`src/rtl/barrel_shifter.sv`:
```
// barrel_shifter: registered log-stage shifter, arithmetic right or logical left
module barrel_shifter #(
  parameter int WIDTH = 32,
  parameter int AMT_W = 5
) (
  input  logic             Clk,
  input  logic             Rst,
  input  logic             SH_DIR,
  input  logic [AMT_W-1:0] SH_AMT,
  input  logic [WIDTH-1:0] D_IN,
  output logic [WIDTH-1:0] D_OUT
);
  logic [WIDTH-1:0] w_rev_in;
  logic [WIDTH-1:0] w_rev_out;
  logic [WIDTH-1:0] w_result;
  logic [WIDTH-1:0] w_stage [AMT_W+1];
  logic             w_fill;
  logic [WIDTH-1:0] r_d_out;
  // Right shifts reuse the left-shift stages by reversing bits on the way in and out;
  // the fill bit is the sign for right shifts and zero for left shifts.
  assign w_fill     = SH_DIR & D_IN[WIDTH-1];
  assign w_stage[0] = SH_DIR ? w_rev_in : D_IN;
  for (genvar i = 0; i < WIDTH; i++) begin : g_rev
    assign w_rev_in[i]  = D_IN[WIDTH-1-i];
    assign w_rev_out[i] = w_stage[AMT_W][WIDTH-1-i];
  end
  for (genvar k = 0; k < AMT_W; k++) begin : g_stage
    localparam int S = 2 ** k;
    assign w_stage[k+1] = SH_AMT[k] ? {w_stage[k][WIDTH-1-S:0], {S{w_fill}}} : w_stage[k];
  end
  assign w_result = SH_DIR ? w_rev_out : w_stage[AMT_W];
  // Output register; reset wins over the shift sampled on the same edge
  always_ff @(posedge Clk) r_d_out <= Rst ? '0 : w_result;
  assign D_OUT = r_d_out;
endmodule

```
`config.mk`:
```
export PLATFORM = asap7
export DESIGN_NAME = barrel_shifter
export DESIGN_NICKNAME = d
export VERILOG_FILES = /design/src/rtl/barrel_shifter.sv
export SDC_FILE = /design/constraint.sdc
export NUM_CORES = 1
export LEC_CHECK = 0
export BUFFER_PORTS_ARGS = -buffer_cell BUFx2_ASAP7_75t_R
export CORE_MARGIN = 0.5
export CORE_UTILIZATION = 56
export CORNER = TC
export DETAILED_ROUTE_END_ITERATION = 16
export PLACE_DENSITY = 0.88
export SETUP_SLACK_MARGIN = 40.0
export SLEW_MARGIN = 20
export SYNTH_ARGS = -nofsm -noshare
export SYNTH_HDL_FRONTEND = slang
export SYNTH_SLANG_ARGS = --single-unit
```
`constraint.sdc`:
```
# times in ps, capacitances in fF
create_clock -name Clk -period 450 [get_ports Clk]
set_input_delay 90 -clock Clk [delete_from_list [all_inputs] [get_ports Clk]]
set_output_delay 90 -clock Clk [all_outputs]
set_load 2 [all_outputs]
```
==> results.md, run 1 <==
* Count of antenna-violating nets left after detailed routing at 0
* Average detailed-routed wire length per instance at ~2.4 µm
* CP Capture Type: flip-flop
* Total Negative Setup Slacks at 0 ps
* Post-Place Cell Area at roughly 74 µm²
* Count of boundary I/O pins at 72
* Average size of a mapped cell at 0.110 µm²
* Part of the power in combinational logic at 54.9%
* Core Area at ~120 µm²
* Internal power at 0.000206 W
* Maxcap violations at 0
* Register share of total power at 28.9%
* Count of hold buffers inserted by post-cts repair at 0
* Post-synthesis share of cell area spent on xor and xnor gates at 0.234%
* Worst min-delay path category: in -> reg
* Power Dens Cells at approximately 4400 nW/µm²
* Total power at about 0.00033 W
* Clock-pin slew on the worst setup and hold paths at approximately 20 ps
* Clock buffers created by TritonCTS at 5
* Ratio of cells with drive above 1 in the final layout at ~46%
* Average via count per standard cell at slightly below 9
* Wirelength, routed at 1770 µm
* DIE WIDTH at 12.1 µm
* H-Tree Level Count at 2
* Synth warnings at 1
* Fmax at around 2.6 GHz
* Net count of the mapped netlist at 666
* Post_cts resized at 0
* Full die area at 146 µm²
* Least-Margin Pin Slew at ~120 ps
* Vias at 6687
* Synthesized instance count at approximately 630
* Static Leakage at 59.1 nW
* Max FFs per register at 32
* # setup viols final at 0
* Count of distinct cell types in the synthesized netlist at 38
* Sw power at between 0.0001 and 0.00015 W
* Buffers inserted during post-CTS setup optimization at 0
* Area of the mapped netlist at a little under 70 µm²
* Root Buffer: BUFx4_ASAP7_75t_R
* Element type at the critical path start: input pin
* Final count of pins violating max slew at 0
* Sinks on Clock Net at 32
* Fraction of the yosys area taken by sequential cells at 13.6%
* Die Y at 12.1 µm
* Largest net degree at the start of global routing at 56
* Category of the critical setup timing path: in -> reg
* Slack of the critical path at 64.0 ps
* Flops & latches, synth at 32
* Synthesized-area fraction occupied by and/or/nand/nor cells at around 27%
* Critical Path RT at about 500 ps
* Buffer levels on the longest clock path at 2
* Overall fraction of global-route tracks in use at around 14%
* Maximum vdd ir drop at between 3 and 4 mV
* Number of global-route vias before repair at 5656
* Dominant combinational cell family by area after synthesis: compound AO/OA/AOI/OAI gates
* Worst-case headroom to the max-slew limit at 62.7%
* TritonCTS clock tree: done
* Total grt overflow at 0
* Number of buffers added on ports at 71
* Final hold violation count at 0
* Cell depth of the worst min-delay path at 2
* Hpwl dp at ~1400 µm
* Fraction of the mapped netlist area in compound gates at around half
* Worst setup slack after placement at 22.9 ps
* Setup repair after global routing missed its margin: no
* N_diodes at 0
* Fin crit period at about 390 ps
* Starting density of the core at 57.6%
* Adder-cell area share of the yosys netlist at 0%
* Period utilisation layout at 85.8%
* Clk network pwr share at between 10% and 20%
* DR DRC count at 0
* Source of the worst hold timing path: Rst
* Top fanout value on the critical path at 55
* Worst Path Arrival at approximately 430 ps
* Area of all placed cells without fillers at 74.7 µm²
* Worst min-delay path endpoint: D_OUT[6]
* Std cell rows at 40
* Switching part of the total power at between 30% and 40%
* Final weighted congestion of routability-driven global placement at ~0.66
* Run status: finished, final reports clean
* Synth-to-layout area growth at 8.93%
* Net count reported at finish at 710
* Starting DRC count in detailed routing at between 200 and 250
* First-pass GRT wire length at between 2000 and 3000 µm
* Length of the first detailed-routing pass in iterations at 4
-- per-layer routing --
metal	vias up	GRT usage [%]	wire (µm)
M6	0	0	0
M1	2428	-	-
M5	0	3.40	62
M7	-	0	0
M3	720	29.8	882
M2	3455	32.6	549
M4	84	2.72	278
-- synthesized netlist by cell type --
cell type | count | area, µm²
OA211x2_ASAP7_75t_R | 74 | 8.63
INVx1_ASAP7_75t_R | 62 | 2.71
AO21x1_ASAP7_75t_R | 52 | 4.55
AND2x2_ASAP7_75t_R | 46 | 4.02
BUFx2_ASAP7_75t_R | 40 | 2.92
NAND2x1_ASAP7_75t_R | 40 | 3.50
OR3x1_ASAP7_75t_R | 35 | 3.06
DFFHQNx1_ASAP7_75t_R | 32 | 9.33
OR2x2_ASAP7_75t_R | 31 | 2.71
AND3x1_ASAP7_75t_R | 28 | 2.45
OA21x2_ASAP7_75t_R | 22 | 2.25
NOR2x1_ASAP7_75t_R | 18 | 1.57
OAI21x1_ASAP7_75t_R | 16 | 1.87
AOI21x1_ASAP7_75t_R | 14 | 1.63
AOI211x1_ASAP7_75t_R | 13 | 2.27
AO32x1_ASAP7_75t_R | 12 | 1.40
AO211x2_ASAP7_75t_R | 10 | 2.33
AO221x1_ASAP7_75t_R | 10 | 1.46
AOI22x1_ASAP7_75t_R | 9 | 1.31
BUFx3_ASAP7_75t_R | 9 | 0.787
OR4x1_ASAP7_75t_R | 7 | 0.714
OA33x2_ASAP7_75t_R | 6 | 0.875
OAI22x1_ASAP7_75t_R | 6 | 0.875
AO222x2_ASAP7_75t_R | 5 | 0.875
OA222x2_ASAP7_75t_R | 5 | 0.875
AO22x1_ASAP7_75t_R | 4 | 0.525
AO33x2_ASAP7_75t_R | 3 | 0.437
BUFx6f_ASAP7_75t_R | 3 | 0.437
AND4x1_ASAP7_75t_R | 2 | 0.204
AO31x2_ASAP7_75t_R | 2 | 0.467
AOI221x1_ASAP7_75t_R | 2 | 0.408
OA22x2_ASAP7_75t_R | 2 | 0.292
INVx2_ASAP7_75t_R | 1 | 0.0583
INVx4_ASAP7_75t_R | 1 | 0.0875
NAND3x1_ASAP7_75t_R | 1 | 0.160
OA31x2_ASAP7_75t_R | 1 | 0.219
OR5x1_ASAP7_75t_R | 1 | 0.117
XOR2x2_ASAP7_75t_R | 1 | 0.160
-- logic make-up after synthesis --
group,Yosys count
simple gates,209
flops,32
buf+inv,116
xor+xnor,1
compound gates,268
-- area by class of cell --
cell class / instances / area (µm²)
Clock buffer: 8 / 0.773
Fill cell: 650 / 44.3
Inverter: 64 / 2.86
Multi-Input combinational cell: 478 / 52.2
Sequential cell: 32 / 9.33
Tap cell: 80 / 2.33
Timing Repair Buffer: 89 / 7.16
-- metrics by stage --
stage,hold slack (ps),instances,util [%]
after floorplan,111,626,-
after global placement,125,743,62.1
after detailed placement,125,743,62.1
after CTS,66.1,751,62.8
after global routing,65.7,751,62.8
final,67.1,751,62.8
-- worst max-delay path, stage by stage --
cell and delay, ps:
BUFx2_ASAP7_75t_R 38, INVx4_ASAP7_75t_R 49, OA211x2_ASAP7_75t_R 54, OA33x2_ASAP7_75t_R 42
OA211x2_ASAP7_75t_R 40, OR3x1_ASAP7_75t_R 30, OA211x2_ASAP7_75t_R 34, OA211x2_ASAP7_75t_R 37
-- power groups by stage --
| stage | clock, W | sequential [W] | combinational (W) |
|---|---|---|---|
| 3_5_place_dp | 0 | 0.0000993 | 0.000179 |
| 4_1_cts | 0.0000542 | 0.0000962 | 0.000179 |
| 3_3_place_gp | 0 | 0.0000992 | 0.000176 |
| 2_1_floorplan | 0 | 0.0000991 | 0.000146 |
| 5_1_grt | 0.0000573 | 0.0000964 | 0.000188 |
| 6_report | 0.0000537 | 0.0000961 | 0.000182 |
-- how the worst max path moves through the flow --
stage                          from   endpoint  slack [ps]  cells past startpoint
after floorplan           SH_AMT[0]  D_OUT[25]          94                     10
after global placement    SH_AMT[2]  D_OUT[29]          29                      8
after detailed placement  SH_AMT[2]  D_OUT[29]          23                      8
after CTS                 SH_AMT[2]   D_OUT[2]          78                      8
after global routing      SH_AMT[0]  D_OUT[24]          66                      8
final                     SH_AMT[0]  D_OUT[24]          64                      8
-- cells in the final DEF, fill, tap and decap left out, drive strengths merged --
master / synthesis / layout
AND2: 46 / 46
AND3: 28 / 28
AND4: 2 / 2
AO21: 52 / 52
AO211: 10 / 10
AO22: 4 / 4
AO221: 10 / 10
AO222: 5 / 5
AO31: 2 / 2
AO32: 12 / 12
AO33: 3 / 3
AOI21: 14 / 14
AOI211: 13 / 13
AOI22: 9 / 9
AOI221: 2 / 2
BUF: 52 / 97
DFFHQN: 32 / 32
INV: 64 / 64
NAND2: 40 / 40
NAND3: 1 / 1
NOR2: 18 / 18
OA21: 22 / 22
OA211: 74 / 74
OA22: 2 / 2
OA222: 5 / 5
OA31: 1 / 1
OA33: 6 / 6
OAI21: 16 / 16
OAI22: 6 / 6
OR2: 31 / 31
OR3: 35 / 35
OR4: 7 / 7
OR5: 1 / 1
XOR2: 1 / 1
(Power assumes the default switching activity.)
==> inputs of run 2 (changes only) <==
Clock period 450 ps to 500 ps, I/O delays scaled along.
==> run 2 against run 1 <==
Against the previous run:
- die area unchanged
- worst hold slack improved by 10 ps
- total power decreased by 8.8%
- wire length decreased by 0.90%
- flip-flop and latch count unchanged
- critical path depth unchanged
- clock power increased by 0.7%
- design area decreased by 0.78%
- first-iteration DRC count decreased by 2.6%
- sequential power decreased by 10%
- final cell count decreased by 0.67%
==> results.md, run 2 (synthesis results as in run 1) <==
* Maxcap violations at 0 (unchanged)
* Static Leakage at 58.4 nW (-1.3%)
* Category of the critical setup timing path: in -> reg
* Crit path buffers/inverters at 2 (unchanged)
* CP max stage cell: INVx4_ASAP7_75t_R
* Total grt overflow at 0 (unchanged)
* Final weighted congestion of routability-driven global placement at 0.667 (+1.4%)
* N_diodes at 0 (unchanged)
* Cell type with the highest occurrence count on the critical path: OA211x2_ASAP7_75t_R
* Wirelength, routed at 1760 µm (-0.90%)
* H-Tree Level Count at 2 (unchanged)
* Fin crit period at 398 ps
* Root Buffer: BUFx4_ASAP7_75t_R
* Net count reported at finish at 705 (-0.70%)
* Source of the worst hold timing path: Rst
* # setup viols final at 0 (unchanged)
* Buffers inserted during post-CTS setup optimization at 0 (unchanged)
* Delay of the slowest cell on the worst path at 56 ps (+2 ps)
* Ratio of cells with drive above 1 in the final layout at 45.3% (-0.41 points)
* Average via count per standard cell at 8.67 (-2.6%)
* Count of antenna-violating nets left after detailed routing at 0 (unchanged)
* Worst Path Arrival at 446 ps (+13 ps)
* Length of the first detailed-routing pass in iterations at 4 (unchanged)
* Starting DRC count in detailed routing at 226 (-2.6%)
* Kind of cell adding the most delay to the critical path: compound AO/OA/AOI/OAI gates
* Max FFs per register at 32 (unchanged)
* FF/Latch Area at 9.33 µm² (unchanged)
* Core Area at 119 µm² (unchanged)
* Least-Margin Pin Slew at 132 ps (+12.1 ps)
* Clock-pin slew on the worst setup and hold paths at 19 ps (about the same)
* Buffer levels on the longest clock path at 2 (unchanged)
* Clock buffers created by TritonCTS at 5 (unchanged)
* Starting density of the core at 57.6% (unchanged)
* Post_cts resized at 0 (unchanged)
* Total Negative Setup Slacks at 0 ps (unchanged)
* DIE WIDTH at 12.1 µm (unchanged)
* Run status: finished, final reports clean
* Most frequent standard cell in the layout excluding fill and tap cells: OA211x2_ASAP7_75t_R
* Largest net degree at the start of global routing at 66 (+18%)
* Number of global-route vias before repair at 5542 (-2.0%)
* Setup repair after global routing missed its margin: no
* Critical Path RT at 548 ps (+51 ps)
* Post-Place Cell Area at 73.2 µm² (-0.91%)
* Count of hold buffers inserted by post-cts repair at 0 (unchanged)
* First-pass GRT wire length at 2730 µm (-0.94%)
* Sinks on Clock Net at 32 (unchanged)
* Cell depth of the worst min-delay path at 2 (unchanged)
* Final hold violation count at 0 (unchanged)
* Number of buffers added on ports at 71 (unchanged)
* Number of filler instances in the final layout at 600 (-7.7%)
* Fmax at approximately 2.5 GHz
* Power Dens Cells at 4090 nW/µm² (-8.1%)
* Maximum vdd ir drop at 2.92 mV (-4.0%)
* Worst min-delay path category: in -> reg
* Synth-to-layout area growth at 8.08%
* Full die area at 146 µm² (unchanged)
* Worst path cell trace: BUFx2 > INVx4 > OA211x2 > OA33x2 > AND3x1 > AO32x1 > OR4x1 > OA211x2
* Area taken by multi-input logic gates at 52.2 µm² (unchanged)
* Period utilisation layout at 79.6%
* Area of all placed cells without fillers at 74.1 µm² (-0.78%)
* Overall fraction of global-route tracks in use at 14.1% (-0.099 points)
* CP Capture Type: flip-flop
* Vias at 6471 (-3.2%)
* Count of boundary I/O pins at 72 (unchanged)
* Average detailed-routed wire length per instance at 2.35 µm (-0.24%)
* TritonCTS clock tree: done
* Std cell rows at 40 (unchanged)
* Final count of pins violating max slew at 0 (unchanged)
* Hpwl dp at 1400 µm (-1.6%)
* Die Y at 12.1 µm (unchanged)
* Worst min-delay path endpoint: D_OUT[6]
* Top fanout value on the critical path at 55 (unchanged)
* Worst-case headroom to the max-slew limit at 58.9% (-3.8 points)
* Element type at the critical path start: input pin
* Most used cells in the layout excluding fill and tap cells: 74 x OA211x2_ASAP7_75t_R, 72 x BUFx2_ASAP7_75t_R, 62 x INVx1_ASAP7_75t_R
* DR DRC count at 0 (unchanged)
-- run 2: cell count changes in the layout (fill, tap and decap cells not counted), sizes merged --
cell,before,now
INV,64,65
BUF,97,91
-- run 2: through the flow --
stage          setup slack (ps)  cells  hold WS [ps]  util, %  total power (W)
6_report                    102    746          77.4     62.3         0.000303
5_1_grt                     102    746          75.4     62.3         0.000310
4_1_cts                     113    746          75.4     62.3         0.000300
3_5_place_dp               58.2    738           135     61.6         0.000249
3_3_place_gp               63.9    738           135     61.6         0.000247
2_1_floorplan               134    626           121        -         0.000221
-- run 2: final cells by class --
type                    count  share of cell area (%)
multi-input cells         478                    70.5
inverters                  64                    3.86
clock buffers               7                    1.06
flip-flops and latches     32                    12.6
clock inverters             1                  0.0984
repair buffers             84                    8.76
well taps                  80                    3.15
-- run 2: how the worst max path moves through the flow --
stage	start	endpoint	slack, ps	cells past startpoint
2_1_floorplan	SH_AMT[0]	D_OUT[25]	134	10
3_3_place_gp	SH_AMT[0]	D_OUT[24]	64	8
3_5_place_dp	SH_AMT[0]	D_OUT[24]	58	8
4_1_cts	SH_AMT[0]	D_OUT[9]	113	8
5_1_grt	SH_AMT[0]	D_OUT[9]	102	8
6_report	SH_AMT[0]	D_OUT[9]	102	8
-- run 2: power breakdown --
group          total (W)  internal [W]  switching (W)
Combinational   0.000162     0.0000737      0.0000884
Sequential     0.0000864     0.0000847     0.00000178
Clock          0.0000541     0.0000291      0.0000250
-- run 2: routing by layer --
| metal | part of all wire, % | vias up | global-route usage, % | wire length (µm) |
|---|---|---|---|---|
| M7 | 0 | - | 0 | 0 |
| M2 | 32 | 3299 | 33.0 | 556 |
| M1 | - | 2418 | - | - |
| M4 | 15 | 71 | 2.31 | 262 |
| M6 | 0 | 0 | 0 | 0 |
| M3 | 51 | 683 | 29.8 | 888 |
| M5 | 2.8 | 0 | 2.89 | 49 |
==> inputs of run 3 (changes only) <==
Clock period 500 ps to 376 ps, I/O delays scaled along.
==> run 3 against run 2 <==
Against the previous run:
- wire length rose by 3.6%
- count of clock-buffer cells in the layout did not move
- global-route usage rose by 0.61 points
- total power increased by 38%
- core utilization rose by 4.4 points
- die area is the same
- worst hold slack lost 25 ps
- clock power rose by 24%
- critical path depth increased by 1
- combinational power grew 45%
- design area is 7.1% higher
==> results.md, run 3 (synthesis results as in run 1) <==
* Total power at 0.000417 W (+38%)
* Length of routed M3 wiring at 909 µm (+2.4%)
* Sinks on Clock Net at 32 (unchanged)
* Average via count per standard cell at 8.52 (-1.8%)
* First-pass GRT wire length at 2870 µm (+5.1%)
* Total grt overflow at 0 (unchanged)
* H-Tree Level Count at 2 (unchanged)
* Largest net degree at the start of global routing at 40 (-39%)
* Buffer levels on the longest clock path at 2 (unchanged)
* Count of boundary I/O pins at 72 (unchanged)
* Least-Margin Pin Slew at 118 ps (-13.6 ps)
* Final weighted congestion of routability-driven global placement at 0.663 (-0.55%)
* Net count reported at finish at 758 (+7.5%)
* Die Y at 12.1 µm (unchanged)
* Ratio of cells with drive above 1 in the final layout at 49.4% (+4.0 points)
* Most frequent standard cell in the layout excluding fill and tap cells: OA211x2_ASAP7_75t_R
* Count of antenna-violating nets left after detailed routing at 0 (unchanged)
* Vias at 6804 (+5.1%)
* Final count of pins violating max slew at 0 (unchanged)
* Category of the critical setup timing path: in -> reg
* Wirelength, routed at 1820 µm (+3.6%)
* Power Dens Cells at 5260 nW/µm² (+29%)
* Buffers inserted during post-CTS setup optimization at 0 (unchanged)
* TritonCTS clock tree: done
* Clock-pin slew on the worst setup and hold paths at 20 ps (about the same)
* Starting DRC count in detailed routing at 203 (-10%)
* Minimum hold slack at 52.6 ps (-24.8 ps)
* Fin crit period at about 330 ps
* Overall fraction of global-route tracks in use at 14.7% (+0.61 points)
* Length of the first detailed-routing pass in iterations at 4 (unchanged)
* Core Area at 119 µm² (unchanged)
* M4 wire length at 275 µm (+5.0%)
* Highest routed layer: M5
* Area of all placed cells without fillers at 79.3 µm² (+7.1%)
* CP Capture Type: flip-flop
* DR DRC count at 0 (unchanged)
* DIE WIDTH at 12.1 µm (unchanged)
* Run status: finished, final reports clean
* Worst min-delay path category: in -> reg
* Top fanout value on the critical path at 39 (-29%)
* Number of global-route vias before repair at 5929 (+7.0%)
* Fmax at 3.02 GHz
* Starting density of the core at 57.6% (unchanged)
* N_diodes at 0 (unchanged)
* Maxcap violations at 0 (unchanged)
* Clock buffers created by TritonCTS at 5 (unchanged)
* Maximum vdd ir drop at 4.38 mV (+50%)
* Most used cells in the layout excluding fill and tap cells: 74 x OA211x2_ASAP7_75t_R, 71 x BUFx2_ASAP7_75t_R, 62 x INVx1_ASAP7_75t_R
* Worst Path Arrival at 380 ps (-66 ps)
* Element type at the critical path start: input pin
* Std cell rows at 40 (unchanged)
* Setup repair after global routing missed its margin: no
* Max FFs per register at 32 (unchanged)
* Non-filler instance count after layout at 799 (+7.1%)
* Critical Path RT at 425 ps (-123 ps)
* Critical path capture point: D_OUT[1]
* Final hold violation count at 0 (unchanged)
* Post_cts resized at 0 (unchanged)
* WL M2 at 564 µm (+1.4%)
* Cell total after placement at 791 (+7.2%)
* Worst-case headroom to the max-slew limit at 63.1% (+4.2 points)
* Number of buffers added on ports at 71 (unchanged)
* Count of hold buffers inserted by post-cts repair at 0 (unchanged)
* Hpwl dp at 1500 µm (+7.2%)
* Start point of the critical path: SH_AMT[0]
* Root Buffer: BUFx4_ASAP7_75t_R
* Period utilisation layout at 87.9%
* # setup viols final at 0 (unchanged)
* Average detailed-routed wire length per instance at 2.28 µm (-3.3%)
* Post-Place Cell Area at 78.5 µm² (+7.2%)
* Full die area at 146 µm² (unchanged)
* Total Negative Setup Slacks at 0 ps (unchanged)
* Synth-to-layout area growth at 15.7%
* Static Leakage at 65.4 nW (+12%)
==> run 3: cell types whose count changed in the layout (fill, tap and decap cells not counted) <==
cell and delta:
BUFx2_ASAP7_75t_R -1, BUFx3_ASAP7_75t_R +43, BUFx4f_ASAP7_75t_R +2, BUFx6f_ASAP7_75t_R +9, INVx2_ASAP7_75t_R -1, INVx3_ASAP7_75t_R +1
==> run 3: cell type report <==
type                       instances  area (µm²)
clock buffer                       7       0.744
clock inverter                     1      0.0729
fill                             612        39.6
inverter                          64        2.87
multi-input combinational        478        52.2
sequential                        32        9.33
tap                               80        2.33
timing repair buffer             137        11.8
==> run 3: worst min-delay path by stage <==
| stage | startpoint | endpoint | slack (ps) | depth (start not counted) |
|---|---|---|---|---|
| 2_1_floorplan | Rst | D_OUT[28] | 97 | 2 |
| 3_3_place_gp | Rst | D_OUT[29] | 110 | 2 |
| 3_5_place_dp | Rst | D_OUT[6] | 110 | 2 |
| 4_1_cts | Rst | D_OUT[6] | 51 | 2 |
| 5_1_grt | Rst | D_OUT[6] | 50 | 2 |
| 6_report | Rst | D_OUT[6] | 53 | 2 |
==> run 3: per-stage QoR <==
| stage | worst slack [ps] | utilization (%) |
|---|---|---|
| final | 45.3 | 66.7 |
| after global routing | 46.6 | 66.7 |
| after CTS | 50.9 | 66.7 |
| after detailed placement | -4.48 | 66.0 |
| after global placement | -0.721 | 66.0 |
| after floorplan | 39.3 | - |
==> run 3: where the power goes <==
group	switching [W]	total, W	leakage, nW	internal, W
sequential	0.00000243	0.000115	7.24	0.000113
clock	0.0000326	0.0000673	0.946	0.0000347
combinational	0.000122	0.000235	57.2	0.000113
==> run 3: metal layers <==
metal,GRT usage [%],up-vias
M7,0,-
M3,30.7,711
M5,4.21,0
M4,2.86,84
M2,33.4,3485
M6,0,0
M1,-,2524
==> run 3: critical path, stage by stage <==
cell and delay, ps:
BUFx2_ASAP7_75t_R 22, BUFx10_ASAP7_75t_R 31, OR2x2_ASAP7_75t_R 32, OA211x2_ASAP7_75t_R 39, AO21x1_ASAP7_75t_R 29, AO33x2_ASAP7_75t_R 44
OR4x1_ASAP7_75t_R 43, AO32x1_ASAP7_75t_R 33, AO21x1_ASAP7_75t_R 23
